===== config.mk =====
export PLATFORM = ihp-sg13g2
export DESIGN_NAME = bus_decoder
export DESIGN_NICKNAME = d
export VERILOG_FILES = /design/src/rtl/bus_decoder.sv
export SDC_FILE = /design/constraint.sdc
export NUM_CORES = 1
export LEC_CHECK = 0
export BUFFER_PORTS_ARGS = -buffer_cell sg13g2_buf_2
export CORE_MARGIN = 18
export CORE_UTILIZATION = 38
export DETAILED_ROUTE_END_ITERATION = 10
export PLACE_DENSITY = 0.78
export SKIP_CTS_REPAIR_TIMING = 1
export SLEW_MARGIN = 20
export SYNTH_ARGS = -nofsm -noshare
export SYNTH_HDL_FRONTEND = slang
export SYNTH_SLANG_ARGS = --single-unit
export TNS_END_PERCENT = 100

===== constraint.sdc =====
create_clock -name clock -period 1.1 [get_ports clock]
set_input_delay 0.11 -clock clock [delete_from_list [all_inputs] [get_ports clock]]
set_output_delay 0.11 -clock clock [all_outputs]
set_load 0.005 [all_outputs]

===== src/rtl/bus_decoder.sv =====
// Single-master, NSLV-slave address decoder with one outstanding request.
// Requests are routed by a priority address map and rebased. Responses are registered; unmapped or timed-out accesses return an error.
module bus_decoder #(
    parameter int NSLV = 4,
    parameter int AW = 32,
    parameter int DW = 32,
    parameter logic [NSLV*AW-1:0] SLV_BASE = {32'h8000_0000, 32'h0200_0000, 32'h0100_0000, 32'h0000_0000},
    parameter logic [NSLV*AW-1:0] SLV_TOP  = {32'h8010_0000, 32'h0200_C000, 32'h0100_1000, 32'h0001_0000},
    parameter int TIMEOUT = 1024
) (
    input  logic               clock,
    input  logic               reset,
    input  logic               memory_valid,
    input  logic               memory_instr,
    input  logic [AW-1:0]      memory_addr,
    input  logic [DW-1:0]      memory_wdata,
    input  logic [DW/8-1:0]    memory_wstrb,
    output logic [DW-1:0]      memory_rdata,
    output logic               memory_error,
    output logic               memory_ready,
    output logic [NSLV-1:0]    slv_valid,
    output logic               slv_instr,
    output logic [AW-1:0]      slv_addr,
    output logic [DW-1:0]      slv_wdata,
    output logic [DW/8-1:0]    slv_wstrb,
    input  logic [NSLV*DW-1:0] slv_rdata,
    input  logic [NSLV-1:0]    slv_ready,
    output logic               busy
);

    localparam int IW = (NSLV > 1) ? $clog2(NSLV) : 1;
    localparam int CW = (TIMEOUT > 0) ? $clog2(TIMEOUT + 1) : 1;
    localparam logic [CW-1:0] LAST = (TIMEOUT > 0) ? CW'(TIMEOUT - 1) : '0;

    typedef enum logic {ST_IDLE, ST_WAIT} state_t;

    state_t          state, state_n;
    logic [IW-1:0]   sel, sel_n;
    logic [CW-1:0]   count, count_n;
    logic            ready_n, error_n;
    logic [DW-1:0]   rdata_n;

    logic            hit;
    logic [IW-1:0]   hit_idx;
    logic [AW-1:0]   hit_base;
    logic [NSLV-1:0] hit_vec;
    logic            sel_ready;
    logic [DW-1:0]   sel_rdata;

    // Lowest index wins overlapping windows; a slot with TOP<=BASE never matches.
    always_comb begin
        hit      = 1'b0;
        hit_idx  = '0;
        hit_base = '0;
        hit_vec  = '0;
        for (int unsigned i = 0; i < NSLV; i++) begin
            if (!hit && memory_addr >= SLV_BASE[i*AW +: AW] && memory_addr < SLV_TOP[i*AW +: AW]) begin
                hit        = 1'b1;
                hit_idx    = IW'(i);
                hit_base   = SLV_BASE[i*AW +: AW];
                hit_vec[i] = 1'b1;
            end
        end
    end

    always_comb begin
        sel_ready = 1'b0;
        sel_rdata = '0;
        for (int unsigned i = 0; i < NSLV; i++) begin
            if (sel == IW'(i)) begin
                sel_ready = slv_ready[i];
                sel_rdata = slv_rdata[i*DW +: DW];
            end
        end
    end

    assign slv_addr  = memory_addr - hit_base;
    assign slv_instr = memory_instr;
    assign slv_wdata = memory_wdata;
    assign slv_wstrb = memory_wstrb;
    assign busy      = (state == ST_WAIT);

    always_comb begin
        state_n   = state;
        sel_n     = sel;
        count_n   = count;
        ready_n   = 1'b0;
        error_n   = 1'b0;
        rdata_n   = memory_rdata;
        slv_valid = '0;
        case (state)
            ST_IDLE: begin
                if (memory_valid) begin
                    if (hit) begin
                        slv_valid = hit_vec;
                        sel_n     = hit_idx;
                        count_n   = '0;
                        state_n   = ST_WAIT;
                    end else begin
                        ready_n = 1'b1;
                        error_n = 1'b1;
                        rdata_n = '0;
                    end
                end
            end
            ST_WAIT: begin
                if (sel_ready) begin
                    ready_n = 1'b1;
                    rdata_n = sel_rdata;
                    state_n = ST_IDLE;
                end else if (TIMEOUT != 0 && count == LAST) begin
                    ready_n = 1'b1;
                    error_n = 1'b1;
                    rdata_n = '0;
                    state_n = ST_IDLE;
                end else if (count != '1) begin
                    count_n = count + 1'b1;
                end
            end
            default: state_n = ST_IDLE;
        endcase
    end

    always_ff @(posedge clock or negedge reset) begin
        if (!reset) begin
            state        <= ST_IDLE;
            sel          <= '0;
            count        <= '0;
            memory_ready <= 1'b0;
            memory_error <= 1'b0;
            memory_rdata <= '0;
        end else begin
            state        <= state_n;
            sel          <= sel_n;
            count        <= count_n;
            memory_ready <= ready_n;
            memory_error <= error_n;
            memory_rdata <= rdata_n;
        end
    end

endmodule


===== ihp-sg13g2_excerpts/config.mk =====
# Excerpt of ihp-sg13g2/config.mk
# The design's config.mk overrides what is set with ?=.
export DONT_USE_CELLS += \
sg13g2_lgcp_1 \
sg13g2_sighold \
sg13g2_slgcp_1 \
sg13g2_dfrbp_2
export IO_PLACER_V ?= Metal2
export IO_PLACER_H ?= Metal3
export CORE_MARGIN ?= 17.5
export PLACE_DENSITY ?= 0.65
export MIN_ROUTING_LAYER    ?= Metal2
export MAX_ROUTING_LAYER    ?= Metal5

===== ihp-sg13g2_excerpts/tech.lef =====
# Excerpt of ihp-sg13g2/lef/sg13g2_tech.lef
LAYER Metal2
  TYPE ROUTING ;
  DIRECTION VERTICAL ;
  PITCH 0.48 ;
  WIDTH 0.20 ;
END Metal2
LAYER Metal3
  TYPE ROUTING ;
  DIRECTION HORIZONTAL ;
  PITCH 0.42 ;
  WIDTH 0.20 ;
END Metal3
LAYER Metal4
  TYPE ROUTING ;
  DIRECTION VERTICAL ;
  PITCH 0.48 ;
  WIDTH 0.20 ;
END Metal4
LAYER Metal5
  TYPE ROUTING ;
  DIRECTION HORIZONTAL ;
  PITCH 0.42 ;
  WIDTH 0.20 ;
END Metal5
# Excerpt of ihp-sg13g2/lef/sg13g2_stdcell.lef
SITE CoreSite
  CLASS CORE ;
  SIZE 0.48 BY 3.78 ;
END CoreSite

===== ihp-sg13g2_excerpts/setRC.tcl =====
# Excerpt of ihp-sg13g2/setRC.tcl
# Resistance in kohm and capacitance in pF, per um of wire. Final timing uses extracted values instead.
set_layer_rc -layer Metal2 -resistance 2.53519E-03 -capacitance 1.69121E-04
set_layer_rc -layer Metal3 -resistance 1.54329E-03 -capacitance 1.82832E-04
set_layer_rc -layer Metal4 -resistance 6.31424E-04 -capacitance 1.66454E-04
set_layer_rc -layer Metal5 -resistance 6.84051E-04 -capacitance 8.57431E-05
set_wire_rc -signal -resistance 2.07259E-03 -capacitance 1.73072E-04
set_wire_rc -clock -resistance 2.48603E-03 -capacitance 1.44812E-04

===== ihp-sg13g2_excerpts/cells.lib =====
/* An excerpt, not the whole library; the values are those that the flow read. It holds, for a
   selection of cell families, the type with the most total area after synthesis of run 1. It also
   covers part of the worst setup path after synthesis of run 1. Delay tables are given for some
   arcs of that path. Where several tables fit an arc's edges, the slowest sets its delay; tables
   that set no delay on this path are left out. The other tables are samples, cut to their first
   index points. Other cells, attributes and tables are omitted. */
/* ihp-sg13g2/lib/sg13g2_stdcell_typ_1p20V_25C.lib */
library (sg13g2_stdcell_typ_1p20V_25C) {
  delay_model : table_lookup;
  capacitive_load_unit (1,pf);
  leakage_power_unit : "1pW";
  time_unit : "1ns";
  voltage_unit : "1V";
  nom_temperature : 25;
  nom_voltage : 1.2;
  operating_conditions (sg13g2_stdcell_typ_1p20V_25C) {
    process : 1;
    temperature : 25;
    voltage : 1.2;
  }
  power_lut_template (POWER_7x7ds1) {
    variable_1 : input_transition_time;
    variable_2 : total_output_net_capacitance;
  }
  lu_table_template (TIMING_DELAY_7x7ds1) {
    variable_1 : input_net_transition;
    variable_2 : total_output_net_capacitance;
  }
  power_lut_template (passive_POWER_7x1ds1) {
    variable_1 : input_transition_time;
  }
  cell (sg13g2_a21o_1) {
    area : 12.7008;
    pin (X) {
      direction : "output";
      function : "((A1*A2)+B1)";
      max_capacitance : 0.3;
      timing () {
        related_pin : "B1";
        timing_sense : positive_unate;
        timing_type : combinational;
        when : "(A1 * !A2)";
        cell_rise (TIMING_DELAY_7x7ds1) {
          index_1 ("0.0186, 0.0966, 0.174, 0.3294, 0.6408, 1.263, 2.5074");
          index_2 ("0.001, 0.0234, 0.039, 0.0648, 0.108, 0.18, 0.3");
          values ( \
            "0.0528939, 0.119182, 0.162454, 0.234033, 0.353477, 0.552233, 0.883901", \
            "0.0869486, 0.154797, 0.198204, 0.269648, 0.389098, 0.588219, 0.919637", \
            "0.1082, 0.178382, 0.221807, 0.293328, 0.412742, 0.611809, 0.94361", \
            "0.137853, 0.21279, 0.256154, 0.327663, 0.447181, 0.64617, 0.977618", \
            "0.178423, 0.263195, 0.306937, 0.377996, 0.497731, 0.696729, 1.02797", \
            "0.22932, 0.331993, 0.376173, 0.446838, 0.56613, 0.765371, 1.09687", \
            "0.294517, 0.42102, 0.470715, 0.5439, 0.663556, 0.86313, 1.19448" \
          );
        }
      }
    }
    pin (A1) {
      direction : "input";
      capacitance : 0.00271758;
    }
    pin (A2) {
      direction : "input";
      capacitance : 0.00280734;
    }
    pin (B1) {
      direction : "input";
      capacitance : 0.00263163;
    }
  }
  cell (sg13g2_buf_1) {
    area : 7.2576;
    cell_leakage_power : 110.317;
    pin (X) {
      direction : "output";
      function : "A";
      max_capacitance : 0.3;
    }
    pin (A) {
      direction : "input";
      capacitance : 0.00226339;
    }
  }
  cell (sg13g2_dfrbpq_1) {
    area : 48.9888;
    cell_leakage_power : 510.516;
    pin (Q) {
      direction : "output";
      function : "IQ";
      max_capacitance : 0.3;
    }
    pin (CLK) {
      direction : "input";
      capacitance : 0.00276968;
      internal_power () {
        rise_power (passive_POWER_7x1ds1) {
          index_1 ("0.0186, 0.0966");
          values ( \
            "0.0110468, 0.0106605" \
          );
        }
      }
    }
    pin (D) {
      direction : "input";
      capacitance : 0.00141962;
    }
    pin (RESET_B) {
      direction : "input";
      capacitance : 0.00508666;
    }
    ff (IQ,IQN) {
      clear : "RESET_B'";
      clocked_on : "CLK";
      next_state : "D";
    }
  }
  cell (sg13g2_mux4_1) {
    area : 38.1024;
    cell_leakage_power : 464.975;
    pin (X) {
      direction : "output";
      function : "(A0*(!S0*!S1))+(A1*(S0*!S1))+(A2*(!S0*S1))+(A3*(S0*S1))";
      max_capacitance : 0.3;
      internal_power () {
        related_pin : "S1";
        rise_power (POWER_7x7ds1) {
          index_1 ("0.0186, 0.0966");
          index_2 ("0.001, 0.0234, 0.039");
          values ( \
            "0.00743647, 0.00773567, 0.00778137", \
            "0.00772987, 0.00809227, 0.00811607" \
          );
        }
      }
    }
    pin (A0) {
      direction : "input";
      capacitance : 0.0027824;
    }
    pin (A1) {
      direction : "input";
      capacitance : 0.00275974;
    }
    pin (A2) {
      direction : "input";
      capacitance : 0.00278105;
    }
    pin (A3) {
      direction : "input";
      capacitance : 0.00284281;
    }
    pin (S0) {
      direction : "input";
      capacitance : 0.00824878;
    }
    pin (S1) {
      direction : "input";
      capacitance : 0.00501805;
    }
  }
  cell (sg13g2_o21ai_1) {
    area : 9.072;
    cell_leakage_power : 126.64;
    pin (Y) {
      direction : "output";
      function : "!((A1+A2)*B1)";
      max_capacitance : 0.3;
    }
    pin (A1) {
      direction : "input";
      capacitance : 0.00337155;
    }
    pin (A2) {
      direction : "input";
      capacitance : 0.0033406;
    }
    pin (B1) {
      direction : "input";
      capacitance : 0.00320963;
    }
  }
  cell (sg13g2_or4_1) {
    area : 14.5152;
    pin (X) {
      direction : "output";
      function : "(A+B+C+D)";
      max_capacitance : 0.3;
      timing () {
        related_pin : "C";
        timing_sense : positive_unate;
        timing_type : combinational;
        cell_fall (TIMING_DELAY_7x7ds1) {
          index_1 ("0.0186, 0.0966, 0.174, 0.3294, 0.6408, 1.263, 2.5074");
          index_2 ("0.001, 0.0234, 0.039, 0.0648, 0.108, 0.18, 0.3");
          values ( \
            "0.166238, 0.252877, 0.294672, 0.356589, 0.454799, 0.615515, 0.882243", \
            "0.191865, 0.279143, 0.320768, 0.382448, 0.481033, 0.642073, 0.908289", \
            "0.213231, 0.301363, 0.343039, 0.405562, 0.50387, 0.664672, 0.931329", \
            "0.247228, 0.338341, 0.380683, 0.443769, 0.542969, 0.704174, 0.971078", \
            "0.297217, 0.393971, 0.437515, 0.501449, 0.600507, 0.762731, 1.03029", \
            "0.365647, 0.474943, 0.520786, 0.586176, 0.686071, 0.84759, 1.11574", \
            "0.463388, 0.592386, 0.643482, 0.712625, 0.816076, 0.978397, 1.24595" \
          );
        }
      }
    }
    pin (A) {
      direction : "input";
      capacitance : 0.00258785;
    }
    pin (B) {
      direction : "input";
      capacitance : 0.00249715;
    }
    pin (C) {
      direction : "input";
      capacitance : 0.00246439;
    }
    pin (D) {
      direction : "input";
      capacitance : 0.00238229;
    }
  }
}

Use of the excerpt's cells after synthesis of run 1
- cells by type (cell type ; number ; total area (um^2)):
    dfrbpq_1 ; 48 ; 2351.5
    mux4_1 ; 33 ; 1257.4
    buf_1 ; 81 ; 587.9
    o21ai_1 ; 43 ; 390.1
    a21o_1 ; 15 ; 190.5
    or4_1 ; 4 ; 58.1
    other types (21) ; 144 ; 1172.1
    total ; 368 ; 6007.5

Cell delays on the worst setup path before layout of run 1
OpenSTA, ideal clock, no wires.
- kind: register to register
- clock arrival at the launching flip-flop: 0.0000 ns
- arc by arc (cell type ; timing arc ; edges ; input slew (ns) ; fanout ; load capacitance (pF) ; arc delay (ns) ; arrival at the output (ns)):
    dfrbpq_1 ; CLK -> Q ; rise -> rise ; 0.0000 ; 1 ; 0.0027 ; 0.1522 ; 0.1522
    buf_2 ; A -> X ; rise -> rise ; 0.0235 ; 7 ; 0.0462 ; 0.1277 ; 0.2799
    mux4_1 ; S0 -> X ; rise -> fall ; 0.1030 ; 3 ; 0.0075 ; 0.2601 ; 0.5400
    nand2b_1 ; A_N -> Y ; fall -> fall ; 0.0526 ; 5 ; 0.0137 ; 0.1314 ; 0.6714
    buf_1 ; A -> X ; fall -> fall ; 0.1014 ; 10 ; 0.0297 ; 0.1576 ; 0.8290
    or4_1 ; C -> X ; fall -> fall ; 0.0992 ; 1 ; 0.0031 ; 0.2008 ; 1.0298
    o21ai_1 ; B1 -> Y ; fall -> rise ; 0.0427 ; 1 ; 0.0027 ; 0.0399 ; 1.0697
    a21o_1 ; B1 -> X ; rise -> rise ; 0.0682 ; 1 ; 0.0014 ; 0.0758 ; 1.1455
- data arrival time: 1.1455 ns
- data required time: 0.9831 ns
- path slack: -0.1624 ns

==> results of run 1 <==
[sequential cells by signal, summed over array words and instances, names as in the netlist]
name	count
count	11
sel	2
busy	1
memory_error	1
memory_ready	1
memory_rdata	32
[cell usage after synthesis (all sizes together) (2+ instances only)]
library cell,count,area (um^2)
a21o,15,190.5
a21oi,9,87.09
and2,3,27.22
and3,2,25.40
buf,85,640.5
dfrbpq,48,2351
inv,40,217.7
mux4,33,1257
nand2,45,326.6
nand2b,5,45.36
nand3,6,54.43
nand3b,2,25.40
nand4,3,32.66
nor2,5,36.29
nor3,8,72.58
nor4,7,108.9
o21ai,43,390.1
or4,4,58.06
[cells in the final DEF (no fill, tap or decap), drive strengths merged, types with 3 or more instances in the layout]
master / n
nand3: 6
nand2: 45
or4: 4
nor3: 8
and2: 3
nor4: 7
inv: 40
o21ai: 43
a21o: 15
nand4: 3
mux4: 33
buf: 309
nor2: 5
dfrbpq: 48
nand2b: 5
a21oi: 9
[worst min path at each step]
stage | start | endpoint | slack [ps]
6_report | memory_valid | busy$_DFF_PN0_ | 190
5_1_grt | memory_valid | busy$_DFF_PN0_ | 210
3_3_place_gp | memory_addr[0] | slv_addr[0] | 220
4_1_cts | memory_valid | busy$_DFF_PN0_ | 180
3_5_place_dp | memory_addr[0] | slv_addr[0] | 220
2_1_floorplan | reset | busy$_DFF_PN0_ | 210
[report_power, final]
group	switching [uW]	internal (uW)
registers	3.08	2330
clock network	367	301
logic	162	269
[metal layers]
metal   vias up  GRT usage (%)  part of all wire, %  wire length, um
Metal1     1738              -                    -                -
Metal2     1587          21.12                   52             9191
Metal4        6         0.3319                  2.4              432
Metal3       81          13.99                   46             8164
Metal5        -              0                0.056               10
[stage by stage]
stage	instances	area, um^2	power [uW]	hold WS, ps	TNS (ps)
CTS	585	8139	3427	175.9	-5095
global route	592	8344	3535	206.8	-5836
floorplan	368	6056	2530	207.0	-2796
detailed placement	576	8009	2769	220.0	-7867
finish	592	8344	3435	187.2	-2593
global placement	576	8009	2756	220.0	-5294
[area by class of cell]
class / instances / area (um^2)
clock buffer: 9 / 130.6
fill: 867 / 7283
inverter: 40 / 219.5
multi-input combinational: 195 / 2856
sequential: 48 / 2357
timing repair buffer: 300 / 2781
[cell families after synthesis]
| group | count (synthesis) | share of synthesized area (%) |
|---|---|---|
| mux | 33 | 20.93 |
| simple gates | 94 | 14.29 |
| compound gates | 68 | 11.36 |
| buf+inv | 125 | 14.29 |
| flops | 48 | 39.14 |
[tightest hold or removal path: cells and delay by family]
family          cells  cell delay, ps
simple gates        2             160
buf+inv             1              70
compound gates      1              50
==> metrics.md, run 1 <==
| Metric | Value |
|---|---|
| Gr ovfl total | 0 |
| Clock Tree Buf Depth | 2 |
| Port Buf Inserts | between 200 and 250 |
| CP startpoint kind | flop |
| Htree depth | 3 |
| Initial Util | 38.44% |
| WS Path Type | reg -> reg |
| Max_cap viols | 0 |
| IO Pins | 312 |
| Critical Path RT | between 1000 and 1500 ps |
| Worst IR Drop VDD | 6089 uV |
| Clk sinks | 48 |
| Worst Hold Class | in -> reg |
| First-pass GRT wire length | 25.46 mm |
| Initial antenna violation count | 0 |
| Antenna-violating nets left | 0 |
| WL per Instance | 30.06 um |
| Reg2Reg Setup Slack | -100 ps |
| Clock-pin slew on the worst setup and hold paths | 50 ps |
| Vias in the first global route | between 3000 and 4000 |
| Top achievable clock speed | 836.4 MHz |
| Final #Nets | 798 |
| Final worst path period share | 108.7% |
| Critical path destination | memory_rdata[31]$_DFFE_PN0P_ |
| Hold depth | 4 |
| Post-Synthesis Cells | 368 |
| Skew-Pair Late Insertion Delay | between 200 and 250 ps |
| DR iter-0 viols | ~180 |
| Setup Viol. Count Final | 41 |
| Yosys cell types | 27 |
| Sequential fraction of the synthesis area | between 30 and 40% |
| Total number of vias | between 3000 and 4000 |
| Mapped Area | 0.006007 mm^2 |
| Crit path cell chain | mux4_1, nand2b_2, o21ai_1, a21oi_2, buf_2, buf_8, o21ai_1 |
| Setup crit start | sel[1]$_DFFE_PN0P_ |
| CTS root buf | buf_4 |
| Drt pass-1 iters | 4 |
| Syn Area/Cell | 16.32 um^2 |
| GP Congestion | 0.5761 |
| Violated checks | setup timing |
| Slew HR | about nine tenths |
| Reg-to-reg critical path endpoint | memory_rdata[31]$_DFFE_PN0P_ |
| Outcome | finished, violations left |
| Post-place setup slack | -205.2 ps |
| Vias/cell | approximately 5.8 |
| Worst Reg-to-Reg Cells | 7 |
| Post-synth top flop | dfrbpq_1 |
| Drt total wl | 17.80 mm |
| Data arrival time of the worst path | 1300 ps |
| Fraction of layout cells with a size suffix above 1 | between 40% and 50% |
| Row cnt | 33 |
| Critical-path maximum fanout | 6 |
| Slew @ Worst Pin | 268.0 ps |
| Antenna diodes | 0 |
| Final min period | between 1000 and 1500 ps |
| Worst Skew | 2.930 ps |
| Critical R2R Launch | sel[1]$_DFFE_PN0P_ |
| Pin count of the biggest net entering global routing | 9 |
| Post-layout util | 53.40% |
| Static Leak | 0.5140 uW |
| Critical Path Most Common Cell | o21ai_1 |
| Die W | 161.7 um |
| Pwr dens | 411.7 mW/mm^2 |
| Worst setup EP type | flop |
| CP max stage delay | 240 ps |
| Slew Viols, Final | 0 |
| Die Y | 161.7 um |
| CTS tree | built |
| TritonCTS buffer count | 9 |
| Final Hold Viols | 0 |
| Synth Warn # | 1 |
| Max-fanout violation count | 0 |
| Area Overhead vs Synth | 38.90% |
| Worst path depth | 7 |
| Global Route Usage Sum | 8.646% |
| Hpwl dp | 15.32 mm |
| Core Area | 0.01563 mm^2 |
| Full die area | about 0.026 mm^2 |
| Worst path bufs/invs | 2 |
| #FFs+latches synth | 48 |
| Num tapcells | 0 |
| RSZ-0062 raised after global routing | yes |
| Slowest-stage cell, CP | mux4_1 |
| Mapped Nets | 572 |
| DRC | 0 |
| CP delay by family, top | compound AO/OA/AOI/OAI gates |
| Setup slack after layout | -95.63 ps |
(Power assumes the default switching activity.)
==> run 2: changes to the inputs <==
- PLACE_DENSITY: 0.78 -> 0.79
- TNS_END_PERCENT: 100 -> 30
==> metrics.md, run 2 (synthesized netlist as in run 1, its figures left out) <==
| Metric | Value |
|---|---|
| CTS root buf | buf_4 |
| Filler Cells Inserted | 848 |
| Metal3 routed WL | 8.091 mm |
| Global Route Usage Sum | 8.620% |
| Metal4 Routed Length | 638 um |
| GP Congestion | 0.5875 |
| Final TNS setup | -4911 ps |
| IO Pins | 312 |
| Gr ovfl total | 0 |
| Clock-pin slew on the worst setup and hold paths | 50 ps |
| Clock Tree Buf Depth | 2 |
| Most frequent cells in the layout | 227 x buf_2, 68 x buf_1, 45 x dfrbpq_1, 44 x nand2_1, 43 x o21ai_1 |
| Worst Skew | 4.695 ps |
| CP startpoint kind | flop |
| Worst Hold Class | in -> async |
| WL per Instance | around 30 um |
| Static Leak | 0.5131 uW |
| RSZ-0062 raised after global routing | yes |
| DRC | 0 |
| Fraction of layout cells with a size suffix above 1 | about 44% |
| Skew-Pair Late Insertion Delay | between 200 and 250 ps |
| First-pass GRT wire length | 25.27 mm |
| Reg with most FFs | memory_rdata |
| Htree depth | 3 |
| Top achievable clock speed | roughly 810 MHz |
| Area Overhead vs Synth | 40.50% |
| Max_cap viols | 0 |
| Drt total wl | 17.89 mm |
| Max-fanout violation count | 0 |
| Core Area | 0.01563 mm^2 |
| Worst IR Drop VDD | 14780 uV |
| Die Y | 161.7 um |
| Violated checks | setup timing |
| Row cnt | 33 |
| Largest registers | memory_rdata x32, count x11, sel x2 |
| Design Power | 3436 uW |
| Final #Nets | 808 |
| Pwr dens | between 400 and 500 mW/mm^2 |
| Vias in the first global route | 3594 |
| Hpwl dp | 15.20 mm |
| WS Path Type | reg -> reg |
| Data arrival time of the worst path | 1360 ps |
| Slew @ Worst Pin | 246.7 ps |
| Initial antenna violation count | 0 |
| Vias/cell | 5.736 |
| TritonCTS buffer count | 9 |
| Pin count of the biggest net entering global routing | 9 |
| Max reg flops | 32 |
| Metal2 Wirelength | between 9 and 10 mm |
| Outcome | finished, violations left |
| Slew HR | approximately 90% |
| Most common cell after layout, fill and taps aside | buf_2 |
| Slew Viols, Final | 0 |
| Antenna diodes | 0 |
| Final min period | 1241 ps |
| Drt pass-1 iters | 6 |
| Final Hold Viols | 0 |
| Antenna-violating nets left | 0 |
| DR iter-0 viols | approximately 200 |
| Critical Path RT | 1220 ps |
| Clk sinks | 48 |
| Total number of vias | about 3500 |
| Final worst path period share | 112.8% |
| Die W | around 160 um |
| CTS tree | built |
| Setup slack after layout | -141.0 ps |
| Critical-path maximum fanout | 7 |
| Setup Viol. Count Final | 43 |
| Num tapcells | 0 |
| Initial Util | 38.44% |
| Full die area | approximately 0.026 mm^2 |
| Port Buf Inserts | 213 |
| Worst setup EP type | flop |
| Worst Reg-to-Reg Cells | 8 |
| Fin Hold WS | 116.3 ps |
[run 2: changes by cell type in the layout (fill, tap and decap cells not counted)]
cell | previous run | this run
buf_8 | 6 | 9
buf_1 | 64 | 68
nor3_2 | 2 | 1
buf_2 | 225 | 227
and2_2 | 1 | 0
inv_4 | 0 | 1
inv_2 | 1 | 0
buf_16 | 2 | 1
and2_1 | 2 | 3
buf_4 | 12 | 14
nor3_1 | 6 | 7
[run 2: layer usage]
layer | vias to the layer above | GRT usage [%] | part of all wire (%)
Metal5 | - | 0 | 0
Metal4 | 0 | 0.5765 | 3.6
Metal3 | 106 | 14.09 | 45
Metal2 | 1587 | 20.61 | 51
Metal1 | 1760 | - | -
[run 2: layout make-up]
class | instances | area, um^2 | share of cell area (%)
clock buffer | 9 | 130.6 | 1.548
timing repair buffer | 310 | 2883 | 34.16
multi-input combinational | 195 | 2847 | 33.73
sequential | 48 | 2357 | 27.92
inverter | 40 | 223.2 | 2.644
[run 2: report_power, final]
part	internal (uW)	switching, uW
clock	301	369
combinational	269	162
sequential	2330	3.17
total	2900	534
[run 2: path summary, 6_finish.rpt]
kind	from	endpoint	slack, ps
max in group asynchronous	reset	memory_rdata[18]$_DFFE_PN0P_	560
min in group clock	memory_valid	memory_error$_DFF_PN0_	200
max reg2reg	count[3]$_DFFE_PN0P_	memory_rdata[29]$_DFFE_PN0P_	-140
max	count[3]$_DFFE_PN0P_	memory_rdata[29]$_DFFE_PN0P_	-140
min	reset	memory_rdata[7]$_DFFE_PN0P_	120
min reg2reg	count[10]$_DFFE_PN0P_	count[10]$_DFFE_PN0P_	280
[run 2: critical path: stages, from the launching register on]
cell and delay (ps):
dfrbpq_2 190, nand4_1 190, buf_1 130, nor4_2 140
o21ai_1 110, a21oi_2 90, buf_8 120, buf_4 110
o21ai_1 50
[run 2: metrics by stage]
step / std cells / utilization, % / instance area [um^2] / setup slack [ps]
after CTS: 590 / 52.64 / 8226 / -236.4
after floorplan: 368 / - / 6056 / -75.77
final: 602 / 54.01 / 8441 / -141.0
after global routing: 602 / 54.01 / 8441 / -216.2
after detailed placement: 581 / 51.81 / 8096 / -192.5
after global placement: 581 / 51.81 / 8096 / -125.4
==> run 3: changes to the inputs <==
- REMOVE_ABC_BUFFERS: unset -> 1
==> metrics.md, run 3 (synthesized netlist as in run 1, its figures left out) <==
| Metric | Value |
|---|---|
| Port Buf Inserts | 213 |
| Die Y | between 150 and 200 um |
| RSZ-0062 raised after global routing | yes |
| Violated checks | setup timing |
| Post-place setup slack | -216.9 ps |
| Global Route Usage Sum | 9.787% |
| Filler Cells Inserted | 894 |
| GP Congestion | roughly 0.64 |
| Antenna diodes | 0 |
| DR iter-0 viols | around 150 |
| Most common cell after layout, fill and taps aside | buf_2 |
| Final worst path period share | 120.5% |
| IO Pins | 312 |
| Gr ovfl total | 0 |
| Outcome | finished, violations left |
| Clock Tree Buf Depth | 2 |
| Static Leak | 0.5053 uW |
| Total number of vias | 3524 |
| Critical-path maximum fanout | 4 |
| Data arrival time of the worst path | around 1400 ps |
| Final min period | approximately 1300 ps |
| Reg with most FFs | memory_rdata |
| Largest registers | memory_rdata x32, count x11, sel x2 |
| Full die area | 0.02616 mm^2 |
| Slew Viols, Final | 0 |
| DRC | 0 |
| WS Path Type | reg -> reg |
| Initial Util | 38.44% |
| Worst Hold Class | in -> async |
| First-pass GRT wire length | 27.75 mm |
| Max-fanout violation count | 0 |
| Final Hold Viols | 0 |
| Clk sinks | 48 |
| Footprint of the multi-input gates | 0.002838 mm^2 |
| Pwr dens | 405.8 mW/mm^2 |
| Post-layout util | 53.63% |
| FF+latch area | 0.002355 mm^2 |
| Worst IR Drop VDD | about 11000 uV |
| CTS tree | built |
| WL per Instance | 33.13 um |
| Critical R2R Launch | sel[1]$_DFFE_PN0P_ |
| Initial antenna violation count | 0 |
| Vias in the first global route | 3695 |
| Drt total wl | roughly 20 mm |
| Hpwl dp | 17.57 mm |
| Worst setup EP type | flop |
| TritonCTS buffer count | 9 |
| Num tapcells | 0 |
| Final #Nets | 815 |
| Die W | 161.7 um |
| Htree depth | 3 |
| Max reg flops | 32 |
| Clock-pin slew on the worst setup and hold paths | approximately 40 ps |
| Most frequent cells in the layout | 231 x buf_2, 75 x buf_1, 46 x dfrbpq_1, 44 x nand2_1, 43 x o21ai_1 |
| Area Overhead vs Synth | 39.50% |
| Vias/cell | 5.787 |
| Top achievable clock speed | 754.3 MHz |
| Slew HR | 87.34% |
| Antenna-violating nets left | 0 |
| Setup slack after layout | -225.7 ps |
| Worst Skew | about 7.5 ps |
| CP startpoint kind | flop |
| Fraction of layout cells with a size suffix above 1 | a little over two fifths |
| Row cnt | 33 |
| Setup Viol. Count Final | 43 |
| Skew-Pair Late Insertion Delay | 230 ps |
| Critical Path RT | ~1200 ps |
| Setup crit start | sel[1]$_DFFE_PN0P_ |
| Core Area | 0.01563 mm^2 |
| Slew @ Worst Pin | between 300 and 400 ps |
| Pin count of the biggest net entering global routing | 9 |
| Max_cap viols | 0 |
| Drt pass-1 iters | 4 |
| CTS root buf | buf_4 |
run 3: changes by cell type in the layout (fill, tap and decap cells not counted), moves of 3 or more:
cell	previous run	this run
buf_1	68	75
buf_8	9	3
buf_2	227	231
buf_4	14	17
run 3: per-stage QoR:
| step | TNS, ps | area, um^2 | std cells | hold WS, ps | power, uW |
|---|---|---|---|---|---|
| after floorplan | -48970 | 5367 | 283 | 207.0 | 2470 |
| after CTS | -8166 | 8158 | 591 | 104.5 | 3405 |
| after global routing | -10180 | 8381 | 609 | 97.88 | 3514 |
| after global placement | -7233 | 8027 | 582 | 220.0 | 2754 |
| after detailed placement | -8322 | 8027 | 582 | 220.0 | 2769 |
| final | -6823 | 8381 | 609 | 106.3 | 3401 |
run 3: worst max-delay path, stage by stage (launching register included):
cell and delay [ps]:
dfrbpq_2 210, mux4_1 250, nand2b_2 140, buf_2 90, buf_1 70, buf_2 90, nor4_1 160, nand2b_1 110
a21o_1 80
run 3: final timing paths:
check / cells after the start / endpoint / slack, ps
max: 8 / count[4]$_DFFE_PN0P_ / -230
min: 1 / memory_rdata[1]$_DFFE_PN0P_ / 110
max reg2reg: 8 / count[4]$_DFFE_PN0P_ / -230
min reg2reg: 2 / memory_rdata[0]$_DFFE_PN0P_ / 300
max in group asynchronous: 3 / count[4]$_DFFE_PN0P_ / 650
min in group clock: 0 / slv_wdata[13] / 220
run 3: cell type report:
| cell class | count | share of cell area, % |
|---|---|---|
| Multi-Input combinational cell | 195 | 33.86 |
| Inverter | 40 | 2.750 |
| Timing Repair Buffer | 317 | 33.73 |
| Clock buffer | 9 | 1.559 |
| Sequential cell | 48 | 28.10 |
run 3: power by group:
| part | total [uW] | switching, uW | internal [uW] |
|---|---|---|---|
| sequential | 2330 | 2.77 | 2330 |
| combinational | 414 | 156 | 258 |
| clock | 652 | 351 | 301 |
run 3: routing by layer:
metal   share of wire [%]  GRT usage [%]  wire length, um
Metal2                 50          22.36             9990
Metal5                6.7          2.536             1351
Metal4                4.0         0.2271              799
Metal3                 40          14.63             8035
